--- config.mk ---
export PLATFORM = asap7
export DESIGN_NAME = sample_packer
export DESIGN_NICKNAME = d
export VERILOG_FILES = /design/src/rtl/sample_packer.sv
export SDC_FILE = /design/constraint.sdc
export NUM_CORES = 1
export LEC_CHECK = 0
export BUFFER_PORTS_ARGS = -buffer_cell BUFx2_ASAP7_75t_R
export CORE_MARGIN = 1
export CORE_UTILIZATION = 65
export CORNER = TC
export CTS_BUF_LIST = BUFx4_ASAP7_75t_R BUFx8_ASAP7_75t_R
export CTS_CLUSTER_DIAMETER = 10
export DETAILED_ROUTE_END_ITERATION = 6
export PLACE_DENSITY = 0.84
export RECOVER_POWER = 50
export SLEW_MARGIN = 10
export SYNTH_ARGS = -nofsm -noshare
export SYNTH_HDL_FRONTEND = slang
export SYNTH_SLANG_ARGS = --single-unit
--- constraint.sdc ---
# times in ps, capacitances in fF
create_clock -name clk -period 500 [get_ports clk]
set_input_delay 25 -clock clk [delete_from_list [all_inputs] [get_ports clk]]
set_output_delay 25 -clock clk [all_outputs]
set_load 3 [all_outputs]
--- src/rtl/sample_packer.sv ---
// sample_packer: captures SRAM read transactions into a record FIFO and
// streams each record out as five bytes over a valid/ready byte port.
module sample_packer #(
    parameter int DEPTH = 16
) (
    input  logic                       clk,
    input  logic                       reset,
    input  logic                       read,
    input  logic [14:0]                R_address,
    input  logic [7:0]                 R_data,
    input  logic                       capture_en,
    output logic [7:0]                 out_data,
    output logic                       out_valid,
    input  logic                       out_ready,
    output logic [$clog2(DEPTH):0]     fifo_level,
    output logic [7:0]                 overflow_cnt
);

    localparam int AW = $clog2(DEPTH);
    localparam int LW = AW + 1;
    localparam int RW = 39;   // {addr[14:0], data[7:0], ts[15:0]}

    typedef enum logic {IDLE, SEND} state_t;

    logic [15:0]   ts;
    logic          read_d;
    logic [RW-1:0] mem [DEPTH];
    logic [AW-1:0] wr_ptr, rd_ptr;
    logic [LW-1:0] level;
    logic [RW-1:0] rec;
    state_t        state, state_nx;
    logic [2:0]    idx, idx_nx;

    logic capture, push, pop, fire, last;

    // handshake, pop and push decisions for this edge
    always_comb begin
        capture = read & ~read_d & capture_en;
        fire    = (state == SEND) & out_ready;
        last    = fire & (idx == 3'd4);
        // a record is loaded whenever the serializer becomes free and one waits
        pop     = (level != '0) & ((state == IDLE) | last);
        // a full FIFO still accepts when a pop frees a slot on the same edge
        push    = capture & ((level != LW'(DEPTH)) | pop);
    end

    // serializer next state and byte index
    always_comb begin
        state_nx = state;
        idx_nx   = idx;
        case (state)
            IDLE: begin
                if (pop) begin
                    state_nx = SEND;
                    idx_nx   = 3'd0;
                end
            end
            SEND: begin
                if (fire) begin
                    if (idx == 3'd4) begin
                        idx_nx = 3'd0;
                        if (!pop) state_nx = IDLE;
                    end else begin
                        idx_nx = idx + 3'd1;
                    end
                end
            end
            default: begin
                state_nx = IDLE;
                idx_nx   = 3'd0;
            end
        endcase
    end

    // output byte select; zero while idle so reset shows 0x00
    always_comb begin
        out_valid = (state == SEND);
        out_data  = 8'h00;
        if (state == SEND) begin
            case (idx)
                3'd0:    out_data = {1'b1, rec[38:32]};
                3'd1:    out_data = rec[31:24];
                3'd2:    out_data = rec[23:16];
                3'd3:    out_data = rec[15:8];
                3'd4:    out_data = rec[7:0];
                default: out_data = 8'h00;
            endcase
        end
    end

    // serializer state, index and loaded record
    always_ff @(posedge clk) begin
        if (reset) begin
            state <= IDLE;
            idx   <= 3'd0;
            rec   <= '0;
        end else begin
            state <= state_nx;
            idx   <= idx_nx;
            if (pop) rec <= mem[rd_ptr];
        end
    end

    // record storage; contents need no reset since pointers define validity
    always_ff @(posedge clk) begin
        if (!reset && push) mem[wr_ptr] <= {R_address, R_data, ts};
    end

    // timestamp, edge detector, pointers, level and overflow counter
    always_ff @(posedge clk) begin
        if (reset) begin
            ts           <= 16'h0000;
            read_d       <= 1'b1;   // blocks capture of a read already high at reset release
            wr_ptr       <= '0;
            rd_ptr       <= '0;
            level        <= '0;
            overflow_cnt <= 8'h00;
        end else begin
            ts     <= ts + 16'd1;
            read_d <= read;
            if (push) wr_ptr <= wr_ptr + AW'(1);
            if (pop)  rd_ptr <= rd_ptr + AW'(1);
            case ({push, pop})
                2'b10:   level <= level + LW'(1);
                2'b01:   level <= level - LW'(1);
                default: level <= level;
            endcase
            if (capture && !push && overflow_cnt != 8'hFF)
                overflow_cnt <= overflow_cnt + 8'd1;
        end
    end

    assign fifo_level = level;

endmodule
--- asap7_excerpts/config.mk ---
# Excerpt of asap7/config.mk
# A value set with ?= is a default, which the design's own settings replace.
export DONT_USE_CELLS          = *x1p*_ASAP7* *xp*_ASAP7*
export DONT_USE_CELLS          += SDF* ICG*
export PLACE_DENSITY ?= 0.60
export MIN_ROUTING_LAYER       ?= M2
export MIN_CLK_ROUTING_LAYER   ?= M4
export MAX_ROUTING_LAYER       ?= M7
--- asap7_excerpts/tech.lef ---
# Excerpt of asap7/lef/asap7_tech_1x_201209.lef
LAYER M1
  TYPE ROUTING ;
  DIRECTION VERTICAL ;
  PITCH 0.036 ;
  WIDTH 0.018 ;
END M1
LAYER M2
  TYPE ROUTING ;
  DIRECTION HORIZONTAL ;
  WIDTH 0.018 ;
  PITCH 0.045 0.036 ;
END M2
LAYER M3
  TYPE ROUTING ;
  DIRECTION VERTICAL ;
  PITCH 0.036 ;
  WIDTH 0.018 ;
END M3
LAYER M4
  TYPE ROUTING ;
  DIRECTION HORIZONTAL ;
  PITCH 0.048 ;
  WIDTH 0.024 ;
END M4
LAYER M5
  TYPE ROUTING ;
  DIRECTION VERTICAL ;
  PITCH 0.048 ;
  WIDTH 0.024 ;
END M5
LAYER M6
  TYPE ROUTING ;
  DIRECTION HORIZONTAL ;
  PITCH 0.064 ;
  WIDTH 0.032 ;
END M6
LAYER M7
  TYPE ROUTING ;
  DIRECTION VERTICAL ;
  PITCH 0.064 ;
  WIDTH 0.032 ;
  TYPE ROUTING ;
  DIRECTION VERTICAL ;
END M7
# Excerpt of asap7/lef/asap7sc7p5t_28_R_1x_220121a.lef
SITE asap7sc7p5t
  CLASS CORE ;
  SIZE 0.054 BY 0.270 ;
END asap7sc7p5t
--- asap7_excerpts/setRC.tcl ---
# Excerpt of asap7/setRC.tcl
# Resistance in kohm and capacitance in fF, per um of wire. Final timing uses extracted values instead.
set_layer_rc -layer M2 -resistance 4.62311E-02 -capacitance 1.84542E-01
set_layer_rc -layer M3 -resistance 3.63251E-02 -capacitance 1.53955E-01
set_layer_rc -layer M4 -resistance 2.03083E-02 -capacitance 1.89434E-01
set_layer_rc -layer M5 -resistance 1.93005E-02 -capacitance 1.71593E-01
set_layer_rc -layer M6 -resistance 1.18619E-02 -capacitance 1.76146E-01
set_layer_rc -layer M7 -resistance 1.25311E-02 -capacitance 1.47030E-01
set_wire_rc -signal -resistance 3.23151E-02 -capacitance 1.73323E-01
set_wire_rc -clock -resistance 5.13971E-02 -capacitance 1.44549E-01
--- asap7_excerpts/cells.lib ---
/* Excerpt of the cell library that the flow read, with its values unchanged. Cells: for some kinds
   of gate, the type with the most total area after synthesis of the first run. It also covers part
   of the worst setup path after synthesis of the first run. Delay tables are given for some arcs of
   that path, cut to the rows and columns near its slews and loads. Where several tables fit an
   arc's edges, the slowest sets its delay; tables that set no delay on this path are left out.
   Units and nominal conditions, the same in each file, are given once. Everything else is left out.
   */
/* asap7/lib/NLDM/asap7sc7p5t_AO_RVT_TT_nldm_211120.lib.gz */
library (asap7sc7p5t_AO_RVT_TT_nldm_211120) {
  delay_model : table_lookup;
  capacitive_load_unit (1,ff);
  leakage_power_unit : "1pW";
  time_unit : "1ps";
  voltage_unit : "1V";
  input_threshold_pct_fall : 50;
  input_threshold_pct_rise : 50;
  nom_temperature : 25;
  nom_voltage : 0.7;
  output_threshold_pct_fall : 50;
  output_threshold_pct_rise : 50;
  slew_lower_threshold_pct_fall : 10;
  slew_lower_threshold_pct_rise : 10;
  slew_upper_threshold_pct_fall : 90;
  slew_upper_threshold_pct_rise : 90;
  operating_conditions (PVT_0P7V_25C) {
    process : 1;
    temperature : 25;
    voltage : 0.7;
  }
  lu_table_template (delay_template_7x7_x1) {
    variable_1 : input_net_transition;
    variable_2 : total_output_net_capacitance;
  }
  cell (AO22x1_ASAP7_75t_R) {
    area : 0.13122;
    pin (Y) {
      direction : output;
      function : "(A1 * A2) + (B1 * B2)";
      timing () {
        related_pin : "B2";
        timing_sense : positive_unate;
        timing_type : combinational;
        when : "(!A1 * A2 * B1)";
        cell_rise (delay_template_7x7_x1) {
          index_1 ("20, 40");
          index_2 ("0.72, 1.44");
          values ( \
            "25.1122, 28.6995", \
            "30.2377, 33.9196" \
          );
        }
      }
    }
    pin (A1) {
      direction : input;
      capacitance : 0.373286;
      rise_capacitance : 0.373286;
      fall_capacitance : 0.372736;
    }
    pin (A2) {
      direction : input;
      capacitance : 0.408576;
      rise_capacitance : 0.404259;
      fall_capacitance : 0.408576;
    }
    pin (B1) {
      direction : input;
      capacitance : 0.396932;
      rise_capacitance : 0.396932;
      fall_capacitance : 0.391589;
    }
    pin (B2) {
      direction : input;
      capacitance : 0.423442;
      rise_capacitance : 0.423442;
      fall_capacitance : 0.423239;
    }
  }
}
/* asap7/lib/NLDM/asap7sc7p5t_INVBUF_RVT_TT_nldm_220122.lib.gz */
library (asap7sc7p5t_INVBUF_RVT_TT_nldm_211120) {
  lu_table_template (delay_template_7x7_x1) {
    variable_1 : input_net_transition;
    variable_2 : total_output_net_capacitance;
  }
  cell (INVx2_ASAP7_75t_R) {
    area : 0.05832;
    pin (Y) {
      direction : output;
      function : "!A";
      timing () {
        related_pin : "A";
        timing_sense : negative_unate;
        timing_type : combinational;
        cell_fall (delay_template_7x7_x1) {
          index_1 ("20, 40, 80");
          index_2 ("5.76, 11.52");
          values ( \
            "18.1067, 27.4291", \
            "24.2315, 34.7631", \
            "32.6405, 46.77" \
          );
        }
      }
    }
    pin (A) {
      direction : input;
      capacitance : 1.19281;
      rise_capacitance : 1.19281;
      fall_capacitance : 1.19161;
    }
  }
}
/* asap7/lib/NLDM/asap7sc7p5t_OA_RVT_TT_nldm_211120.lib.gz */
library (asap7sc7p5t_OA_RVT_TT_nldm_211120) {
  lu_table_template (delay_template_7x7_x1) {
    variable_1 : input_net_transition;
    variable_2 : total_output_net_capacitance;
  }
  cell (OA211x2_ASAP7_75t_R) {
    area : 0.11664;
    leakage_power () {
      value : 158.446;
    }
    pin (Y) {
      direction : output;
      function : "(A1 * B * C) + (A2 * B * C)";
    }
    pin (A1) {
      direction : input;
      capacitance : 0.488092;
      rise_capacitance : 0.483123;
      fall_capacitance : 0.488092;
    }
    pin (A2) {
      direction : input;
      capacitance : 0.516908;
      rise_capacitance : 0.516651;
      fall_capacitance : 0.516908;
    }
    pin (B) {
      direction : input;
      capacitance : 0.393812;
      rise_capacitance : 0.393812;
      fall_capacitance : 0.387549;
    }
    pin (C) {
      direction : input;
      capacitance : 0.404454;
      rise_capacitance : 0.404454;
      fall_capacitance : 0.395856;
    }
  }
  cell (OA31x2_ASAP7_75t_R) {
    area : 0.2187;
    pin (Y) {
      direction : output;
      function : "(A1 * B1) + (A2 * B1) + (A3 * B1)";
      timing () {
        related_pin : "B1";
        timing_sense : positive_unate;
        timing_type : combinational;
        when : "(A1 * !A2 * !A3)";
        cell_fall (delay_template_7x7_x1) {
          index_1 ("10, 20, 40, 80");
          index_2 ("5.76, 11.52, 23.04");
          values ( \
            "38.7167, 49.4156, 68.7913", \
            "42.4927, 53.1991, 72.5896", \
            "49.8757, 60.4876, 79.8991", \
            "62.5853, 73.5494, 93.0383" \
          );
        }
      }
    }
    pin (A1) {
      direction : input;
      capacitance : 0.881756;
      rise_capacitance : 0.865563;
      fall_capacitance : 0.881756;
    }
    pin (A2) {
      direction : input;
      capacitance : 0.886317;
      rise_capacitance : 0.871746;
      fall_capacitance : 0.886317;
    }
    pin (A3) {
      direction : input;
      capacitance : 1.06364;
      rise_capacitance : 1.06364;
      fall_capacitance : 1.06217;
    }
    pin (B1) {
      direction : input;
      capacitance : 0.5018;
      rise_capacitance : 0.5018;
      fall_capacitance : 0.494049;
    }
  }
}
/* asap7/lib/NLDM/asap7sc7p5t_SEQ_RVT_TT_nldm_220123.lib */
library (asap7sc7p5t_SEQ_RVT_TT_nldm_220123) {
  cell (DFFHQNx1_ASAP7_75t_R) {
    area : 0.2916;
    leakage_power () {
      value : 229.737;
    }
    pin (QN) {
      direction : output;
      function : "IQN";
    }
    pin (CLK) {
      direction : input;
      capacitance : 0.474736;
      rise_capacitance : 0.474467;
      fall_capacitance : 0.474736;
    }
    pin (D) {
      direction : input;
      capacitance : 0.558822;
      rise_capacitance : 0.558822;
      fall_capacitance : 0.555706;
    }
    ff (IQN,IQNN) {
      clocked_on : "CLK";
      next_state : "!D";
    }
  }
}
/* asap7/lib/NLDM/asap7sc7p5t_SIMPLE_RVT_TT_nldm_211120.lib.gz */
library (asap7sc7p5t_SIMPLE_RVT_TT_nldm_211120) {
  lu_table_template (delay_template_7x7_x1) {
    variable_1 : input_net_transition;
    variable_2 : total_output_net_capacitance;
  }
  cell (AND3x1_ASAP7_75t_R) {
    area : 0.08748;
    leakage_power () {
      value : 100.76;
    }
    pin (Y) {
      direction : output;
      function : "(A * B * C)";
    }
    pin (A) {
      direction : input;
      capacitance : 0.589755;
      rise_capacitance : 0.589102;
      fall_capacitance : 0.589755;
    }
    pin (B) {
      direction : input;
      capacitance : 0.553015;
      rise_capacitance : 0.553015;
      fall_capacitance : 0.541101;
    }
    pin (C) {
      direction : input;
      capacitance : 0.55229;
      rise_capacitance : 0.55229;
      fall_capacitance : 0.539277;
    }
  }
  cell (FAx1_ASAP7_75t_R) {
    area : 0.20412;
    pin (CON) {
      direction : output;
      function : "(!A * !B) + (!A * !CI) + (!B * !CI)";
      timing () {
        related_pin : "CI";
        timing_sense : negative_unate;
        timing_type : combinational;
        when : "(A * !B)";
        cell_fall (delay_template_7x7_x1) {
          index_1 ("20, 40, 80, 160");
          index_2 ("0.72, 1.44");
          values ( \
            "18.8853, 23.1991", \
            "24.4416, 29.6789", \
            "31.9266, 38.7484", \
            "41.321, 50.6733" \
          );
        }
      }
    }
    pin (SN) {
      direction : output;
      function : "(A * B * !CI) + (A * !B * CI) + (!A * B * CI) + (!A * !B * !CI)";
    }
    pin (A) {
      direction : input;
      capacitance : 1.82696;
      rise_capacitance : 1.82329;
      fall_capacitance : 1.82696;
    }
    pin (B) {
      direction : input;
      capacitance : 1.99671;
      rise_capacitance : 1.99586;
      fall_capacitance : 1.99671;
    }
    pin (CI) {
      direction : input;
      capacitance : 1.49446;
      rise_capacitance : 1.4923;
      fall_capacitance : 1.49446;
    }
  }
  cell (NAND2x1_ASAP7_75t_R) {
    area : 0.08748;
    leakage_power () {
      value : 91.2355;
    }
    pin (Y) {
      direction : output;
      function : "(!A) + (!B)";
    }
    pin (A) {
      direction : input;
      capacitance : 0.990183;
      rise_capacitance : 0.990183;
      fall_capacitance : 0.953971;
    }
    pin (B) {
      direction : input;
      capacitance : 0.990331;
      rise_capacitance : 0.988843;
      fall_capacitance : 0.990331;
    }
  }
  cell (OR3x1_ASAP7_75t_R) {
    area : 0.08748;
    pin (Y) {
      direction : output;
      function : "(A) + (B) + (C)";
      timing () {
        related_pin : "C";
        timing_sense : positive_unate;
        timing_type : combinational;
        cell_fall (delay_template_7x7_x1) {
          index_1 ("20, 40");
          index_2 ("1.44, 2.88");
          values ( \
            "34.7543, 40.6799", \
            "38.4776, 44.4442" \
          );
        }
      }
    }
    pin (A) {
      direction : input;
      capacitance : 0.591509;
      rise_capacitance : 0.591509;
      fall_capacitance : 0.589412;
    }
    pin (B) {
      direction : input;
      capacitance : 0.553062;
      rise_capacitance : 0.541743;
      fall_capacitance : 0.553062;
    }
    pin (C) {
      direction : input;
      capacitance : 0.553348;
      rise_capacitance : 0.540973;
      fall_capacitance : 0.553348;
    }
  }
}
# The excerpt's cells in the synthesized netlist of the first run
# synth_cell_usage
lib_cell,n,total_area_um2
DFFHQNx1,705,205.578
AND3x1,563,49.251
OA211x2,364,42.457
NAND2x1,398,34.817
OR3x1,18,1.575
FAx1,2,0.408
OA31x2,1,0.219
AO22x1,1,0.131
INVx2,1,0.058
types not in the excerpt (34),1800,150.713
total,3853,485.208

# Slew, load and delay along the worst setup path after synthesis of the first run
# Ideal clock, no wire load.
# synth_launch
path_kind,reg2reg
launch_clk_at_ps,0.0
# synth_path_arcs
lib_cell,arc,edges,input_transition_ps,load_fF,arc_delay_ps
DFFHQNx1,CLK->QN,rise->rise,0.0,1.00,47.1
BUFx4f,A->Y,rise->rise,20.6,10.16,29.5
INVx2,A->Y,rise->fall,26.3,6.19,20.7
OA31x2,B1->Y,fall->fall,25.4,5.86,44.7
OR3x1,C->Y,fall->fall,27.8,1.79,37.7
INVx1,A->Y,fall->rise,19.2,4.78,28.3
FAx1,CI->CON,rise->fall,44.8,1.17,28.8
INVx1,A->Y,fall->rise,34.8,2.53,24.7
FAx1,B->CON,rise->fall,30.1,2.39,33.5
AOI21x1,B->Y,fall->rise,47.4,1.26,23.5
AO22x1,B2->Y,rise->rise,27.2,0.56,26.1
AO21x1,A1->Y,rise->rise,12.3,0.56,17.7
# synth_path_end
arrival_time_ps,362.3
required_time_ps,480.6
setup_slack_ps,118.3

==> results of run 1 <==
-- tightest hold or removal path, delay by kind of cell --
kind                   cells  cell delay (ps)
and+or+nand+nor            1               22
buffers and inverters      2               45
AOI/OAI and AO/OA          1               17
-- cells in the mapped netlist (2+ instances only) --
master    instances
AND2x2           31
AND3x1          563
AND4x1            3
AO211x2           4
AO21x1          370
AOI211x1          3
AOI21x1         289
BUFx12f           2
BUFx2           317
BUFx3            52
BUFx4f            9
BUFx6f           13
DFFHQNx1        705
FAx1              2
INVx1           486
NAND2x1         398
NAND2x2           4
NOR2x1           13
OA211x2         364
OA21x2           61
OA222x2           6
OA22x2            3
OA33x2           78
OAI21x1          15
OR2x2            10
OR3x1            18
OR4x1             4
OR5x1             8
XNOR2x2           5
XOR2x2            4
-- cell type report --
class | instances | area (sq um)
repair buffers | 214 | 18.5
clock buffers | 134 | 21.5
flip-flops and latches | 705 | 206
fillers | 3772 | 234
inverters | 487 | 21.3
multi-input cells | 2268 | 227
clock inverters | 11 | 0.714
well taps | 251 | 7.32
-- power groups by stage --
stage               Combinational [mW]  Sequential (mW)  Clock [mW]
floorplan                         1.16             1.92           0
global placement                  1.28             1.95           0
detailed placement                1.28             1.95           0
CTS                               1.30             1.90        1.41
global route                      1.36             1.90        1.47
finish                            1.32             1.90        1.42
-- placed cells by master (no fill, tap or decap), types with 3 or more instances in the layout --
cell        n
AOI211x1    3
AO21x1    370
OR5x1       8
DFFHQNx1  703
OR4x1       4
INVx1     486
XNOR2x2     5
NOR2x1     13
OA21x2     61
BUFx6f     14
OA222x2     6
BUFx4      26
AO211x2     4
BUFx2     145
AND4x1      3
OA33x2     78
BUFx10      3
BUFx3      50
OAI21x1    15
OR2x2      10
OA22x2      3
OA211x2   364
AND2x2     31
BUFx8     108
XOR2x2      4
OR3x1      19
INVx3       6
INVx2       6
AND3x1    563
AOI21x1   289
NAND2x1   400
-- worst paths after layout --
| path | from | endpoint | slack (ps) | cells after the start |
|---|---|---|---|---|
| hold reg to reg | mem[9][0] | mem[9][0] | 53 | 1 |
| hold / removal | R_data[3] | mem[12][19] | 4 | 4 |
| setup / recovery | idx[2] | mem[14][1] | 51 | 6 |
| setup reg to reg | idx[2] | mem[14][1] | 51 | 6 |
-- repair_timing --
item,4_1_cts,5_1_grt
hold endpoints to repair,378,1
hold buffers,65,1
setup buffers,0,0
-- flip-flops by register name, indices dropped and copies added, names as in the netlist --
register / cells
idx: 3
out_valid: 1
rec: 39
overflow_cnt: 8
fifo_level: 5
ts: 16
rd_ptr: 4
read_d: 1
mem: 624
wr_ptr: 4
-- through the flow --
stage	power (mW)	setup slack, ps	util	instances
final	4.64	50.7	0.682	4070
after global placement	3.23	100	0.646	3859
after global routing	4.73	44.8	0.682	4070
after floorplan	3.08	118	-	3853
after detailed placement	3.24	96.0	0.646	3859
after CTS	4.61	89.2	0.683	4069
-- logic make-up (layout without fill, tap and decap cells) --
logic type      Yosys count  count (layout)  share of synthesized area
fa+ha+maj                 2               2                   0.000841
xor+xnor                  9               9                    0.00297
buf+inv                 880             846                      0.108
simple gates           1057            1057                      0.192
compound gates         1200            1200                      0.272
flops                   705             705                      0.424
-- metal layers --
metal	GRT usage	wire, microns
M2	0.372	3590
M4	0.0304	1860
M5	0.0330	361
M7	0	0
M6	0	3
M3	0.341	5920
==> run metrics, run 1 <==
gr ovfl total=0; setup TNS=0 ps; Ant. Diodes=0; Max Freq=2230 MHz; crit path launch type=register; outcome=finished, violations left; hold_ws=~4.2 ps; vias in the first global route=31362; Slew @ Worst Pin=approximately 330 ps; HPWL after DPL=around 6700 microns; GP Congestion=about 0.59; most common flop cell mapped by yosys=DFFHQNx1; register area share after synthesis=0.424; combinational power share=0.285; H-Tree Level Count=3; # resized after CTS=0; post-synthesis instance total=around 3900; clock skew=between 6 and 7 ps; share of layout cells above drive strength 1=0.245; die height=around 29 microns; GRT Total Usage=0.160; clk buf depth=3; Post-Syn Nets=around 3900; Initial Utilization=0.659; Setup CP Type=register to register; Synth area leaders=DFFHQNx1 42%, AND3x1 10%, OA211x2 8.8%; Async SR Flop Fraction=0; Slew Limit Headroom=-0.0308; Cell Pwr Density=9250 nW/um^2; Pins Over Slew Limit=28; switching pwr=around 1.4 mW; die area=about 860 sq um; post-route minimum period=449 ps; Crit path buffers/inverters=2; failing checks=slew limit; Avg Cell Area, Syn=approximately 0.13 sq um; Mapped Area=a little under 500 sq um; DRT iter0 DRCs=1078; Wirelength per Cell=2.88 microns; largest fanout on the critical path=28; post-route cell area=~500 sq um; Netlist cell types=43; cells along the critical path=INVx1, AO31x2, OA211x2, NAND2x1, BUFx3, AOI21x1; RSZ-0062 raised after global routing=no; P_leak=between 400 and 500 nW; root buffer cell=BUFx8; post-route ant nets=0; TritonCTS clock tree=done; largest net degree at the start of global routing=around 110; CP peak stage delay=about 130 ps; share of the synthesized area in the top cell type=0.424; Hold Vio Cnt, Final=0; clk sinks=705; Vias=35664; Clock Latency Late Sink=between 90 and 100 ps; Port Buffer Count=49; crit share post-route=0.899; First-pass DRT Iterations=5; TritonCTS buffer count=83; DIE WIDTH=between 20 and 30 microns; switching share of power=0.298; synthesized flop and latch total=slightly above 700; global-route wire length before repair=roughly 18000 microns; sequential power share=0.409; number of max-cap violations=0; Reg clk slew, reported paths=15 ps; vias per inst=about 9; Setup violations, final=0; Synth area leader=DFFHQNx1; area growth from synthesis to layout=3.48%; placed instance area=roughly 480 sq um; Hold WC Path Type=input pin to register; fin nets=approximately 3800; Int Pwr=around 3.3 mW; # rows=100; IO Count=50; CP max stage cell=NAND2x1; CP required=approximately 580 ps; core area=between 700 and 800 sq um; VDD IR-drop max=between 4000 and 5000 uV; Arrival @ worst endpoint=533 ps; drt drc=0; Worst setup EP type=register; Ys Warns=1; family with the most delay on the worst path=simple AND/OR/NAND/NOR gates; final wirelength=about 12000 microns; clock group share of total power=0.306
(Power assumes the default switching activity.)
==> inputs of run 2 (changes only) <==
--- a/config.mk
+++ b/config.mk
@@ -7,12 +7,11 @@
 export LEC_CHECK = 0
 export BUFFER_PORTS_ARGS = -buffer_cell BUFx2_ASAP7_75t_R
 export CORE_MARGIN = 1
-export CORE_UTILIZATION = 65
+export CORE_UTILIZATION = 63
 export CORNER = TC
-export CTS_BUF_LIST = BUFx4_ASAP7_75t_R BUFx8_ASAP7_75t_R
 export CTS_CLUSTER_DIAMETER = 10
 export DETAILED_ROUTE_END_ITERATION = 6
-export PLACE_DENSITY = 0.84
+export PLACE_DENSITY = 0.82
 export RECOVER_POWER = 50
 export SLEW_MARGIN = 10
 export SYNTH_ARGS = -nofsm -noshare
==> run metrics, run 2 (synthesized netlist as in run 1, its figures left out) <==
# rows=just over 100; switching share of power=0.310; combinational power share=0.293; fin nets=3747; Largest Register=mem; Reg clk slew, reported paths=about 19 ps; most common cell after layout, fill and taps aside=DFFHQNx1; First-pass DRT Iterations=5; # resized after CTS=0; max FFs per register=roughly 620; HPWL after DPL=slightly below 7000 microns; core area=763 sq um; fin cells=4003; root buffer cell=BUFx8; area growth from synthesis to layout=2.48%; switching pwr=~1.4 mW; GP Congestion=0.581; area taken by flip-flops and latches=between 200 and 250 sq um; GRT Total Usage=0.153; Hold Path Cell Cnt=5; area occupied by multi-input gates=227 sq um; Placed Instances=3861; failing checks=slew limit; number of max-cap violations=0; Setup CP Type=register to register; placed instance area=475 sq um; sequential power share=0.421; CP max stage cell=BUFx3; post-route ant nets=0; outcome=finished, violations left; Ant. Diodes=0; share of layout cells above drive strength 1=0.231; setup TNS=0 ps; largest net degree at the start of global routing=~160; Worst setup EP type=register; Pins Over Slew Limit=88; P_leak=~500 nW; H-Tree Level Count=2; Tot Pwr=4.49 mW; post-route minimum period=around 470 ps; gr ovfl total=0; post-route cell area=approximately 500 sq um; CP peak stage delay=93 ps; RSZ-0062 raised after global routing=no; hold_ws=around 5.4 ps; VDD IR-drop max=approximately 5200 uV; IO Count=50; Port Buffer Count=roughly 50; clk buf depth=3; Slew Limit Headroom=-0.0197; clock group share of total power=0.286; DIE WIDTH=approximately 30 microns; FF-to-FF path depth=7; final wirelength=~12000 microns; die height=between 20 and 30 microns; DRT iter0 DRCs=1240; CP required=585 ps; cells along the critical path=BUFx6f, BUFx3, NAND2x1, OA211x2, OA33x2, AO21x1, OA211x2; Vias=around 35000; commonest non-fill, non-tap cells in the layout=702 x DFFHQNx1, 563 x AND3x1, 486 x INVx1; crit share post-route=0.932; CTS Hold Bufs=roughly 70; CP dominant cell by count=OA211x2; worst slack, placed=94.4 ps; TritonCTS buffer count=39; die area=between 800 and 900 sq um; TritonCTS clock tree=done; Final WS setup=between 30 and 40 ps; Int Pwr=3.09 mW; Filler cells=3927; clk sinks=roughly 710; crit path launch type=register; Top Registers=mem: 624 flops, rec: 39 flops, ts: 16 flops; Arrival @ worst endpoint=551 ps; FF-to-FF setup slack=approximately 34 ps; Slew @ Worst Pin=about 330 ps; clock skew=roughly 11 ps; Hold Vio Cnt, Final=0; Clock Latency Late Sink=~100 ps; Cell Pwr Density=between 9000 and 10000 nW/um^2; vias per inst=just under 9; Layout Utilization=0.652; Setup violations, final=0; vias in the first global route=30754; global-route wire length before repair=roughly 17000 microns; drt drc=0; Max Freq=roughly 2100 MHz; Post-CTS Setup Inserts=0; Wirelength per Cell=between 2 and 3 microns; Hold WC Path Type=input pin to register; Initial Utilization=0.636; largest fanout on the critical path=76
[run 2: changes by cell type in the layout (fill, tap and decap cells not counted), sizes merged]
cell / before / now
CKINVDC: 0 / 2
INV: 498 / 499
BUF: 348 / 273
[run 2: path summary, 6_finish.rpt]
check,to,start
min reg2reg,mem[13][3],mem[13][3]
max reg2reg,rec[2],rd_ptr[0]
min,idx[0],out_ready
max,rec[2],rd_ptr[0]
[run 2: cell type report]
type                            instances  area share
Clock buffer                           57      0.0314
Clock inverter                         14     0.00355
Inverter                              487      0.0429
Multi-Input combinational cell       2268       0.457
Sequential cell                       705       0.414
Tap cell                              256      0.0150
Timing Repair Buffer                  216      0.0367
[run 2: metal layers]
layer | vias to the layer above | routed length (microns) | global-route usage
M5 | 0 | 318 | 0.0282
M4 | 252 | 1650 | 0.0273
M6 | 0 | 0 | 0
M1 | 12892 | - | -
M2 | 19346 | 3730 | 0.355
M3 | 2936 | 5900 | 0.330
M7 | - | 0 | 0
[run 2: critical path, delay by kind of cell, from the launching register on]
kind / cells / cell delay [ps]
buffers and inverters: 2 / 136
AO/OA/AOI/OAI: 4 / 150
AND/OR/NAND/NOR: 1 / 16
flip-flops: 1 / 91
[run 2: power groups by stage]
stage          Combinational [mW]  Clock, mW  Sequential (mW)
3_5_place_dp                 1.28          0             1.95
5_1_grt                      1.35       1.32             1.89
2_1_floorplan                1.16          0             1.92
3_3_place_gp                 1.27          0             1.94
4_1_cts                      1.29       1.28             1.89
6_report                     1.32       1.28             1.89
